**src/rtl/irq_pkg.sv**
```systemverilog
// Shared definitions for the interrupt controller: FSM state encoding,
// register word indices and the source index map of the microcontroller.
package irq_pkg;

  // Handshake state; the numeric values are also what STATUS[9:8] reports.
  typedef enum logic [1:0] {
    IDLE   = 2'd0,
    REQ    = 2'd1,
    ACTIVE = 2'd2
  } irq_state_e;

  // Register word indices on bus_addr.
  localparam logic [1:0] REG_PENDING  = 2'd0;
  localparam logic [1:0] REG_ENABLE   = 2'd1;
  localparam logic [1:0] REG_EDGE_SEL = 2'd2;
  localparam logic [1:0] REG_STATUS   = 2'd3;

  // Interrupt source wiring on irq_src.
  localparam int IRQ_EXT1    = 0;
  localparam int IRQ_EXT2    = 1;
  localparam int IRQ_TIM1    = 2;
  localparam int IRQ_TIM2    = 3;
  localparam int IRQ_UART_RX = 4;
  localparam int IRQ_UART_TX = 5;
  localparam int IRQ_GPIO    = 6;

endpackage

```
**src/rtl/irq_priority_enc.sv**
```systemverilog
// Combinational fixed-priority encoder: the lowest set bit of req wins.
module irq_priority_enc #(
  parameter int NUM_SOURCES = 8,
  parameter int ID_W        = 5
) (
  input  logic [NUM_SOURCES-1:0] req,
  output logic [ID_W-1:0]        idx,
  output logic                   valid
);

  // Scan from the top down so the lowest set index is the last assignment.
  always_comb begin
    idx   = '0;
    valid = 1'b0;
    for (int i = NUM_SOURCES - 1; i >= 0; i--) begin
      if (req[i]) begin
        idx   = ID_W'(i);
        valid = 1'b1;
      end
    end
  end

endmodule

```
**src/rtl/irq_controller.sv**
```systemverilog
// Memory-mapped interrupt controller: latches/masks sources, picks the
// lowest-index candidate and runs a request/ack/done handshake with the core.
// Optional build macro IRQ_CTRL_SYNC_EN adds a 2-flop synchronizer per source.
//
// Handshake: irq_out rises with a latched irq_id (REQ); a one-cycle irq_ack
// while in REQ moves to ACTIVE and drops irq_out; a one-cycle irq_done while
// ACTIVE returns to IDLE. Strobes outside those states are ignored. irq_id
// returns to 0 whenever the FSM goes back to IDLE.
module irq_controller
  import irq_pkg::*;
#(
  parameter int NUM_SOURCES = 8,
  parameter int ID_W        = 5
) (
  input  logic                   clk,
  input  logic                   reset,
  input  logic [NUM_SOURCES-1:0] irq_src,
  input  logic [1:0]             bus_addr,
  input  logic [31:0]            bus_wdata,
  input  logic                   bus_we,
  input  logic                   bus_re,
  output logic [31:0]            bus_rdata,
  output logic                   irq_out,
  output logic [ID_W-1:0]        irq_id,
  input  logic                   irq_ack,
  input  logic                   irq_done
);

  logic [NUM_SOURCES-1:0] src_s, src_q, pending, enable, edge_sel;
  logic [NUM_SOURCES-1:0] cand, id_mask, rise, w1c, ack_clr, sel_chg, pend_nxt;
  logic [NUM_SOURCES-1:0] wdata_n;
  logic [ID_W-1:0]        sel;
  logic                   sel_valid;
  logic [4:0]             id5;
  logic [31:0]            status;
  irq_state_e             state;
  logic                   unused_wdata;

`ifdef IRQ_CTRL_SYNC_EN
  logic [NUM_SOURCES-1:0] sync1, sync2;

  // Two-flop synchronizer for asynchronous sources.
  always_ff @(posedge clk or negedge reset) begin
    if (!reset) begin
      sync1 <= '0;
      sync2 <= '0;
    end else begin
      sync1 <= irq_src;
      sync2 <= sync1;
    end
  end

  assign src_s = sync2;
`else
  assign src_s = irq_src;
`endif

  assign wdata_n      = bus_wdata[NUM_SOURCES-1:0];
  assign unused_wdata = ^bus_wdata;

  assign cand    = pending & enable;
  assign id_mask = NUM_SOURCES'(1) << irq_id;
  assign rise    = src_s & ~src_q;
  assign w1c     = (bus_we && bus_addr == REG_PENDING) ? wdata_n : '0;
  assign ack_clr = (state == REQ && irq_ack) ? id_mask : '0;
  // Switching a bit's mode discards whatever it had latched.
  assign sel_chg = (bus_we && bus_addr == REG_EDGE_SEL) ? (wdata_n ^ edge_sel) : '0;

  // Edge bits: a new edge beats any clear; level bits track last cycle's source.
  assign pend_nxt = ((edge_sel & (rise | (pending & ~(w1c | ack_clr))))
                    | (~edge_sel & src_s)) & ~sel_chg;

  assign id5    = 5'(irq_id);
  assign status = {22'b0, state, 3'b0, id5};

  irq_priority_enc #(
    .NUM_SOURCES(NUM_SOURCES),
    .ID_W       (ID_W)
  ) u_enc (
    .req  (cand),
    .idx  (sel),
    .valid(sel_valid)
  );

  // Source history and pending latch.
  always_ff @(posedge clk or negedge reset) begin
    if (!reset) begin
      src_q   <= '0;
      pending <= '0;
    end else begin
      src_q   <= src_s;
      pending <= pend_nxt;
    end
  end

  // Configuration registers and registered read port (reads see pre-write values).
  always_ff @(posedge clk or negedge reset) begin
    if (!reset) begin
      enable    <= '0;
      edge_sel  <= '0;
      bus_rdata <= '0;
    end else begin
      if (bus_we && bus_addr == REG_ENABLE)   enable   <= wdata_n;
      if (bus_we && bus_addr == REG_EDGE_SEL) edge_sel <= wdata_n;
      if (bus_re) begin
        case (bus_addr)
          REG_PENDING:  bus_rdata <= 32'(pending);
          REG_ENABLE:   bus_rdata <= 32'(enable);
          REG_EDGE_SEL: bus_rdata <= 32'(edge_sel);
          default:      bus_rdata <= status;
        endcase
      end
    end
  end

  // Request/acknowledge/complete handshake with registered outputs.
  always_ff @(posedge clk or negedge reset) begin
    if (!reset) begin
      state   <= IDLE;
      irq_out <= 1'b0;
      irq_id  <= '0;
    end else begin
      case (state)
        IDLE: begin
          if (sel_valid) begin
            state   <= REQ;
            irq_out <= 1'b1;
            irq_id  <= sel;
          end
        end
        REQ: begin
          if (irq_ack) begin
            state   <= ACTIVE;
            irq_out <= 1'b0;
          end else if (~|(cand & id_mask)) begin
            state   <= IDLE;
            irq_out <= 1'b0;
            irq_id  <= '0;
          end
        end
        ACTIVE: begin
          if (irq_done) begin
            state  <= IDLE;
            irq_id <= '0;
          end
        end
        default: begin
          state   <= IDLE;
          irq_out <= 1'b0;
          irq_id  <= '0;
        end
      endcase
    end
  end

endmodule

```
**config.mk**
```make
export PLATFORM = asap7
export DESIGN_NAME = irq_controller
export DESIGN_NICKNAME = d
export VERILOG_FILES = /design/src/rtl/irq_pkg.sv /design/src/rtl/irq_priority_enc.sv /design/src/rtl/irq_controller.sv
export SDC_FILE = /design/constraint.sdc
export NUM_CORES = 1
export LEC_CHECK = 0
export CORE_ASPECT_RATIO = 0.8
export CORE_MARGIN = 2
export CORE_UTILIZATION = 50
export CORNER = WC
export DETAILED_ROUTE_END_ITERATION = 10
export DONT_BUFFER_PORTS = 1
export PLACE_DENSITY = 0.68
export SYNTH_ARGS = -nofsm -noshare
export SYNTH_HDL_FRONTEND = slang
export SYNTH_HIERARCHICAL = 1
export SYNTH_MINIMUM_KEEP_SIZE = 0
export SYNTH_SLANG_ARGS = --single-unit
```
**constraint.sdc**
```tcl
# times in ps, capacitances in fF
create_clock -name clk -period 1360 [get_ports clk]
set_clock_uncertainty 20 [all_clocks]
set_input_delay 204 -clock clk [delete_from_list [all_inputs] [get_ports clk]]
set_output_delay 204 -clock clk [all_outputs]
set_load 1 [all_outputs]
```
### Word level (Yosys, flattened, before mapping)

Index checks and enable logic that the tools add are counted.

| cells by class | value |
|---|---|
| eq/ne operators | 9 |
| shift operators | 1 |
| multiplexer cells | 34 |
| bitwise logic cells | 16 |
| reduce and logical (&&, ||, !) cells | 10 |

Operators with widths:

| cell | number |
|---|---|
| $and A8 B8 Y8 | 7 |
| $not A8 Y8 | 4 |
| $pmux W10 S3 | 1 |
| $mux W3 | 8 |
| $mux W8 | 3 |
| $or A8 B8 Y8 | 3 |
| $mux W5 | 4 |
| $pmux W5 S3 | 1 |
| $mux W1 | 11 |
| $mux W2 | 4 |
| $ne A2 B2 Y1 const B | 4 |
| $reduce_or A8 Y1 | 1 |
| $shl A1 B5 Y8 const A | 1 |
| $xor A8 B8 Y8 | 1 |
| $pmux W2 S3 | 1 |
| $reduce_and A3 Y1 | 2 |
| $eq A2 B1 Y1 const B | 2 |
| $eq A2 B2 Y1 const B | 2 |
| $logic_and A1 B1 Y1 | 4 |
| $logic_not A2 Y1 | 2 |
| $reduce_and A4 Y1 | 1 |
| $ne A3 B3 Y1 const B | 1 |
| $pmux W1 S3 | 1 |
| $not A1 Y1 | 1 |

| storage, ports and cells | value |
|---|---|
| flip-flop bits (word level) | 72 |
| input bits | 48 |
| output and inout port bits | 38 |
| logic and storage cells | 78 |

### Logic depth before layout (Yosys ltp)

Gate-level depths: netlist of the first run.

| logic depth | value |
|---|---|
| depth in word-level cells | 11 |
| mapped depth | 9 |
| mapped depth without buffers | 9 |

### Modules after synthesis

Netlist of the first run, hierarchy kept.

By module, submodules not included:

| module | instances | cells each | area each (um2) | seq. area each (um2) |
|---|---|---|---|---|
| irq_controller | 1 | 312 | 42.457 | 18.954 |
| irq_priority_enc | 1 | 21 | 1.706 | 0.000 |

### Worst setup path before layout of the first run

OpenSTA, ideal clock, no wires.

| path | value |
|---|---|
| path type | register -> register |
| start point | register enable[2] |
| end point | register irq_id[3] |
| library setup time | 33.3 ps |
| data arrival time | 459.4 ps |
| data required time | 1306.7 ps |
| path slack | 847.4 ps |
| cell stages (with the launch flop) | 10 |
| path buffers | 1 |
| period minus slack after synthesis | 512.6 ps |
| path through | DFFASRHQNx1 > NOR2x1 > OR2x2 > OR3x1 > OR5x2 > INVx1 > AO21x1 > AO21x1 > AO32x1 > BUFx2 |

| between the ends | value |
|---|---|
| word-level cells in the longest chain between the ends | 6 |
| elaborated cells between the ends (all ways) | 9 |
| classes of those cells | eq/ne (2); mux (3); bitwise (2); reduce/logical (2) |

Ends and longest elaborated chain:

| item | RTL line | source |
|---|---|---|
| start, declared | irq_controller.sv:29 | `logic [NUM_SOURCES-1:0] src_s, src_q, pending, enable, edge_sel;` |
| start signal, assigned | irq_controller.sv:103 | `if (bus_we && bus_addr == REG_ENABLE) enable <= wdata_n;` |
| $and A8 B8 Y8 | irq_controller.sv:61 | `assign cand = pending & enable;` |
| net cand[2] | irq_controller.sv:30 | `logic [NUM_SOURCES-1:0] cand, id_mask, rise, w1c, ack_clr, sel_chg, pend_nxt;` |
| $mux W1 (3 in series) | irq_priority_enc.sv:16 | `if (req[i]) begin` |
| net sel_valid | irq_controller.sv:33 | `logic sel_valid;` |
| $ne A2 B2 Y1 (no source line) | - |  |
| $reduce_and A4 Y1 (no source line) | - |  |
| end signal, assigned | irq_controller.sv:128 | `irq_id <= sel;` |
| end, declared | irq_controller.sv:24 | `output logic [ID_W-1:0] irq_id,` |

The timed path passes the listed nets, and every way through them passes these cells.
A chain may end at the register's enable or synchronous reset.

### Worst setup path after layout of the first run

| path | value |
|---|---|
| start point | register enable[2] |
| end point | register irq_id[0] |

Same word-level chain as after synthesis.

==> results by stage, run 1 <==
Outcome:
- The run finished with clean final reports.

Critical path:
- The critical path data required time is 1400 ps.
- The kind of cell with the highest combined delay along the critical path is simple AND/OR/NAND/NOR gates.
- The number of cells traversed by the worst register-to-register path is 9.
- The arrival time of the worst setup path is 600 ps.
- The endpoint type of the worst setup path is a flip-flop.
- The setup check on the worst reg-to-reg path leaves a slack of 800 ps.
- The number of stages on the worst setup path is 9.
- By startpoint and endpoint, the worst setup path is classified as reg -> reg.
- The cell seen most often among critical-path stages is AO21x1_ASAP7_75t_R.
- On the worst path, the slowest cell contributes a delay of 117 ps.
- In this run the worst path has a maximum fanout of 5.
- The startpoint identified for the worst register-to-register timing path is enable[2].
- The worst reg2reg path endpoint is irq_id[0].
- The number of buffers and inverters on the critical path is 1.
- The worst setup path is launched from a flip-flop.
- The most critical setup path has its startpoint at enable[2].
- The worst setup path endpoint is irq_id[0].
- The standard cell with the maximum stage delay on the critical path is DFFASRHQNx1_ASAP7_75t_R.
- The signal on the critical path passes through NOR2x1, OR2x2, OR3x1, OR5x2, INVx1, AO21x1, AO21x1, AO32x1, AO21x1.

STA:
- The final period demand of the worst path is 559.6 ps.
- Setup repair after global routing left no endpoint under its margin.
- The part of the cycle the worst path needs is 0.4115.
- The number of hold violations in the final report is 0.
- The total count of max-transition violations in the final report came to 0.
- Setup violations remaining at the end of the flow were counted as 0.
- The transition time at the pin with the least slew margin is 205.7 ps.
- The normalized max-slew margin is 0.3571.
- After routing, the total negative slack on setup checks comes to 0 ps.
- Derived from the worst setup path, the maximum achievable clock frequency is 1.787 GHz.
- The tightest hold margin is 50.66 ps.

Power:
- In this run the static leakage power is 366.8 nW.
- VDD sags by at most 0.7941 mV.
- The relative contribution of combinational cells to total power is 0.365.
- In this run the power density over the cells is 2211 nW/um2.
- The net switching power is 0.03806 mW.
- The portion of total power attributed to the clock network is 0.181.
- Summing internal, switching and leakage power gives 0.1018 mW.
- The sequential group share of total power is 0.453.
- Of the total power, the share spent switching nets is 0.3739.
- The internal power of the cells totals 0.06335 mW.

Clocking:
- The worst-case clock buffer depth is 2.
- After clock tree synthesis, the flow added hold-fix buffers numbering 0.
- Clock tree synthesis found a total of 50 sinks.
- The number of clock buffers inserted by TritonCTS is 5.
- The post-CTS repair timing setup buffer count is 0.
- The TritonCTS clock tree is done.
- The root buffer cell chosen for the clock tree is BUFx2_ASAP7_75t_R.
- The clock slew at the register clock pins of the worst setup and hold paths is 72 ps.
- For the worst-skew pair, the clock arrives at the later sink with an insertion delay of 87 ps.
- After clock tree synthesis, the repair step resized 0 gates.
- The H-tree depth reported by CTS is 2.

Synth:
- The Yosys step of the flow raised 33 warnings.
- The share of the Yosys chip area taken by registers is 0.4292.
- In this run, synthesis produced a sequential element count of 50.
- The cell area after synthesis is 44.16 um2.
- In the synthesized netlist, the number of instances is 333.
- After synthesis, the mean cell area works out to 0.1326 um2.
- Synthesis instantiated 31 different standard cells from the library.

Worst hold path:
- The class of the tightest hold or removal check is in -> async.

Final layout:
- The fraction of layout cells with a size suffix above 1 is 0.1821.
- The relative area change from synthesis to final layout is 4.225%.
- The number of nets in the layout is 415.
- In the final layout, the multi-input gates occupy 18.95 um2.
- The utilization after layout is 0.5453.
- The repair_antennas step left the layout with diodes totalling 0.
- The sequential cell area in the final layout is 18.95 um2.
- The fill cell total of the finished layout is 459.
- The top cell types in the final layout, fill and taps aside, are DFFASRHQNx1_ASAP7_75t_R (50), TIEHIx1_ASAP7_75t_R (50), INVx1_ASAP7_75t_R (41), AO21x1_ASAP7_75t_R (33), TIELOx1_ASAP7_75t_R (24).

Floorplanning:
- The number of top-level pins is 86.
- The die is 14.51 um wide.
- Measured along the y axis, the die boundary spans 12.41 um.
- The initial utilization of the core area, before any placement, comes to 0.5231.
- The initialized floorplan defines 30 standard-cell rows.
- The placeable core region is 84.42 um2.
- The floorplan step defined a die boundary enclosing 180.0 um2.

Global route:
- In the global route stage, overall resource usage came out at 0.06297.
- The via count of the first global-routing pass came to 2756.
- The total overflow reported by the global router is 0.
- The global-route wire length before repair is 1.453 mm.
- Entering global routing, the biggest net connects 51 pins.

Detailed routing:
- Before antenna repair, the detailed router went through 4 iterations.
- After detailed routing, the average wire length per cell comes to 2.175 um.
- The DRC violations left is 0.
- The residual antenna-violating net count after detailed routing is 0.
- The routed layout has 3088 vias.
- After detailed routing, the number of vias per cell comes to 7.215.
- Wires add up to 931 um.
- The number of design-rule violations left by the first detailed-router iteration is 102.

Place:
- Once detailed placement completed, the half-perimeter wirelength came to 721.2 um.
- Routability-driven placement finished with a final weighted congestion of 0.5707.
- The number of buffer cells added on primary ports is 0.

Flow run:
- Max-cap violations in this run came to 0.
cells in the mapped netlist (all sizes together):
master     instances  share of area
AND2              13          0.026
AND3              15          0.030
AND4               6          0.014
AND5               1         0.0026
AO21              33          0.065
AO221              8          0.026
AO32              12          0.032
AOI21              5          0.013
AOI22              2         0.0066
AOI221             1         0.0046
BUF               45          0.088
DFFASRHQN         50           0.43
INV               47          0.051
NAND2             17          0.034
NOR2              19          0.038
OA21              16          0.037
OA211              6          0.016
OA222              5          0.020
OAI21              9          0.024
OR2               10          0.020
OR3                7          0.014
OR4                2         0.0046
OR5                1         0.0030
TIEHI              1        0.00099
TIELO              2         0.0020
logic make-up after synthesis:
group / Yosys count / share of synthesized area
AO/OA/AOI/OAI: 97 / 0.2443
buffers and inverters: 92 / 0.1387
flip-flops: 50 / 0.4292
other: 3 / 0.002971
AND/OR/NAND/NOR: 91 / 0.1849
routing by layer:
layer,GRT usage,wire length (um),part of all wire,vias up
M7,0,0,0,-
M6,0,0,0,0
M5,0.01991,46,0.049,0
M4,0.03243,138,0.15,39
M3,0.1170,405,0.44,249
M2,0.1400,341,0.37,1697
M1,-,-,-,1103
through the flow:
stage / std cells / setup WS (ps) / cell area [um2]
floorplan: 404 / 847.4 / 47.27
global placement: 420 / 819.9 / 45.20
detailed placement: 420 / 816.8 / 45.20
CTS: 428 / 802.3 / 46.03
global route: 428 / 785.4 / 46.03
finish: 428 / 800.4 / 46.03
flip-flops by register name, indices dropped and copies added, names as in the netlist:
name / count
irq_id: 5
enable: 8
bus_rdata: 10
pending: 8
state: 2
irq_out: 1
edge_sel: 8
src_q: 8
worst min-delay path by stage:
| stage | from | to | cells past startpoint |
|---|---|---|---|
| 6_report | reset | src_q[4] | 0 |
| 5_1_grt | reset | pending[6] | 0 |
| 4_1_cts | reset | irq_id[3] | 0 |
| 3_5_place_dp | bus_rdata[5] | bus_rdata[5] | 1 |
| 3_3_place_gp | bus_rdata[7] | bus_rdata[7] | 1 |
| 2_1_floorplan | bus_rdata[5] | bus_rdata[5] | 1 |
final cells by class:
cell class | count | area share
inverter | 47 | 0.04846
clock buffer | 7 | 0.01615
multi-input combinational | 188 | 0.4118
tap | 60 | 0.03801
tie | 74 | 0.07032
clock inverter | 1 | 0.001901
timing repair buffer | 1 | 0.001584
sequential | 50 | 0.4118
power by group through the flow:
stage | registers, mW | clock network [mW] | logic, mW
6_report | 0.0462 | 0.0184 | 0.0372
5_1_grt | 0.0468 | 0.0198 | 0.0393
3_3_place_gp | 0.0468 | 0 | 0.0365
3_5_place_dp | 0.0470 | 0 | 0.0369
2_1_floorplan | 0.0443 | 0 | 0.0387
4_1_cts | 0.0461 | 0.0188 | 0.0370
No activity file was read; power rests on OpenSTA's default activity.
==> run 2, diff against run 1 <==
Settings changed: PLACE_DENSITY 0.68 to 0.7.
Clock period 1360 ps to 460 ps, I/O delays scaled along.
==> run 2 against run 1 <==
Against the previous run: the run now ends with negative setup slack unresolved; via count increased by 14%; clock-buffer cell count did not move; non-clock buffer count is 102 higher; global-route usage is 0.45 points higher; register-to-register slack worse by 840 ps; clock power increased to 3.0 times the previous value; cell area rose by 17%; hold slack worse by 44 ps; setup slack worse by 840 ps.
==> results by stage, run 2 (same netlist as run 1, synthesis figures left out) <==
Outcome:
- The run finished, with violations left.
- The final reports fail on negative setup slack.

Floorplanning:
- The die is 12.41 um tall.
- The floorplan has 30 rows.
- The floorplan die width is 14.51 um.
- For this configuration, the core starts out at a cell density of 0.5231.
- The number of top-level pins is 86.
- The placeable core region is 84.42 um2.
- The area of the die is 180.0 um2.

Detailed routing:
- After detailed routing, the number of remaining DRC violations is 0.
- The routed wire length is 1.026 mm.
- In the detailed route, the total length drawn on M4 is 154 um.
- The via-per-instance ratio is 6.613.
- The residual antenna-violating net count after detailed routing is 0.
- The sum of M3 wire segment lengths after detailed routing is 452 um.
- Dividing the detail-routed wire length by the instance count gives 1.936 um.
- For this block, the initial DRC count from the detailed router was 120.
- The routed length on M2 is 380 um.
- The final route contains 3505 vias.
- The iteration count of the initial detailed-routing pass is 4.

STA:
- The part of the cycle the worst path needs is 1.094.
- Setup violations remaining at the end of the flow were counted as 5.
- The transition time at the pin with the least slew margin is 213.9 ps.
- The final period demand of the worst path is 503.0 ps.
- The final-layout setup total negative slack is -146.6 ps.
- Setup repair after global routing could not meet its margin everywhere.
- The number of hold violations in the final report is 0.
- The maximum clock frequency is 1.988 GHz.
- The total count of max-transition violations in the final report is 0.
- The post-route worst setup slack is -43.04 ps.
- The normalized max-slew margin is 0.3316.

Clocking:
- The TritonCTS clock tree is done.
- The number of clock buffers inserted by TritonCTS is 5.
- CTS saw 50 sinks.
- The buffer cell driving the clock tree root is BUFx2_ASAP7_75t_R.
- The H-tree depth reported by CTS is 2.
- The clock latency on the worst-skew pair is 87 ps.
- The clock slew at the register clock pins of the worst setup and hold paths is 71 ps.
- No sink is reached through more buffers than the 2 on the longest clock path.

Global route:
- The global-route usage over all layers is 0.06743.
- The via count of the first global-routing pass came to 3081.
- The global-route wire length before repair is 1.568 mm.
- Entering global routing, the biggest net connects 51 pins.
- The total overflow reported by the global router is 0.

Power:
- The worst-case IR drop observed on VDD is 2.203 mV.
- For this design the static power due to leakage is 478.6 nW.
- The overall power after layout is 0.3333 mW.
- The power per cell area is 6202 nW/um2.

Critical path:
- The endpoint type of the worst setup path is a flip-flop.
- STA classifies the critical path startpoint as a flip-flop.
- The largest driver fanout on the critical path is 5.
- The classification of the worst setup path is reg -> reg.
- The setup slack on the worst flop-to-flop path is -43 ps.
- Walking the worst path, the cells encountered are NOR2x1, OR2x2, OR3x1, OR5x2, BUFx3, OA211x2, AO32x1, AO21x1.
- The slowest stage of the critical path is the DFFASRHQNx1_ASAP7_75t_R cell.
- In this design, the stage delay of the slowest critical-path cell is 107 ps.
- The arrival time of the worst setup path is 571 ps.
- Data on the critical path is required at its endpoint by 528 ps.
- The number of buffers and inverters on the critical path is 1.
- In this design, the largest share of critical-path delay is due to simple AND/OR/NAND/NOR gates.

Place:
- Counting tap cells, the placed design contains a total of 445 instances.
- The final RePlAce weighted congestion is 0.5853.
- Detailed placement finished with a half-perimeter wire length of 736.6 um.
- In this run the tool buffered the top-level ports with 0 buffer cells.

Final layout:
- The flip-flop count of the largest register after layout is 10.
- The number of nets in the layout is 517.
- The count of inserted antenna diode cells is 0.
- Once layout is complete, the cells apart from fillers number 530.
- Fill cells in the final layout number 479.
- The library cell used most frequently in the layout, excluding fill and tap cells, is BUFx2_ASAP7_75t_R.
- The library cells used most frequently in the layout, excluding fill and tap cells, are BUFx2_ASAP7_75t_R (103), DFFASRHQNx1_ASAP7_75t_R (50), TIEHIx1_ASAP7_75t_R (50), INVx1_ASAP7_75t_R (41), AO21x1_ASAP7_75t_R (32).
- The area growth from synthesis to layout is 21.69%.
- The register ranked first by flip-flop count is bus_rdata.
- The fraction of layout cells with a size suffix above 1 is 0.3638.

Worst hold path:
- The class of the tightest hold or removal check is in -> reg.

Flow run:
- The count of max-cap constraint violations is 0.
-- run 2: cell count changes in the layout (fill, tap and decap cells not counted) --
cell / delta
BUFx2_ASAP7_75t_R: +97
AO21x1_ASAP7_75t_R: -1
BUFx3_ASAP7_75t_R: +3
AO21x2_ASAP7_75t_R: +1
AND4x2_ASAP7_75t_R: +1
BUFx8_ASAP7_75t_R: +2
AND4x1_ASAP7_75t_R: -1
-- run 2: metal layers --
layer | up-vias | part of all wire | track usage
M7 | - | 0 | 0
M6 | 0 | 0 | 0
M5 | 0 | 0.037 | 0.01396
M4 | 35 | 0.15 | 0.02612
M3 | 296 | 0.44 | 0.1265
M2 | 1867 | 0.37 | 0.1628
M1 | 1307 | - | -
-- run 2: report_power, final --
group | internal (mW) | total (mW) | switching (mW)
Clock | 0.0227 | 0.0551 | 0.0324
Sequential | 0.111 | 0.131 | 0.0196
Combinational | 0.0757 | 0.147 | 0.0714
-- run 2: what timing repair did --
item | 4_1_cts | 5_1_grt
pin swaps | 2 | 3
cloned | 0 | 0
hold endpoints to repair | 95 | 10
hold buffers | 62 | 10
endpoints found under the setup margin | 5 | 7
setup buffers | 3 | 2
-- run 2: final timing paths --
kind | start | end | cells past startpoint
setup / recovery | pending[2] | irq_id[2] | 8
hold / removal | irq_src[7] | src_q[7] | 3
setup reg to reg | pending[2] | irq_id[2] | 8
hold reg to reg | bus_rdata[5] | bus_rdata[5] | 1
max in group asynchronous | reset | src_q[7] | 3
min in group asynchronous | reset | bus_rdata[8] | 3
-- run 2: layout make-up --
type                    count  area [um2]  share of cell area
tie cells                  74       3.237             0.06023
inverters                  47       2.231             0.04151
repair buffers            103       7.757              0.1443
well taps                  60       1.750             0.03256
clock inverters             1     0.08748            0.001628
multi-input cells         188       18.98              0.3532
clock buffers               7      0.7436             0.01384
flip-flops and latches     50       18.95              0.3527
-- run 2: tightest hold or removal path: cells and delay by family --
family / cells / cell delay [ps]
buffers and inverters: 3 / 78
-- run 2: through the flow --
step           setup WS [ps]  utilization  hold WS [ps]  instance area, um2
2_1_floorplan         -33.64            -         20.75               47.30
3_3_place_gp          -26.53       0.5572         23.03               47.04
3_5_place_dp          -31.11       0.5572         22.93               47.04
4_1_cts               -38.20       0.6257        0.2710               52.82
5_1_grt               -48.65       0.6366        0.6655               53.74
6_report              -43.04       0.6366         6.170               53.74
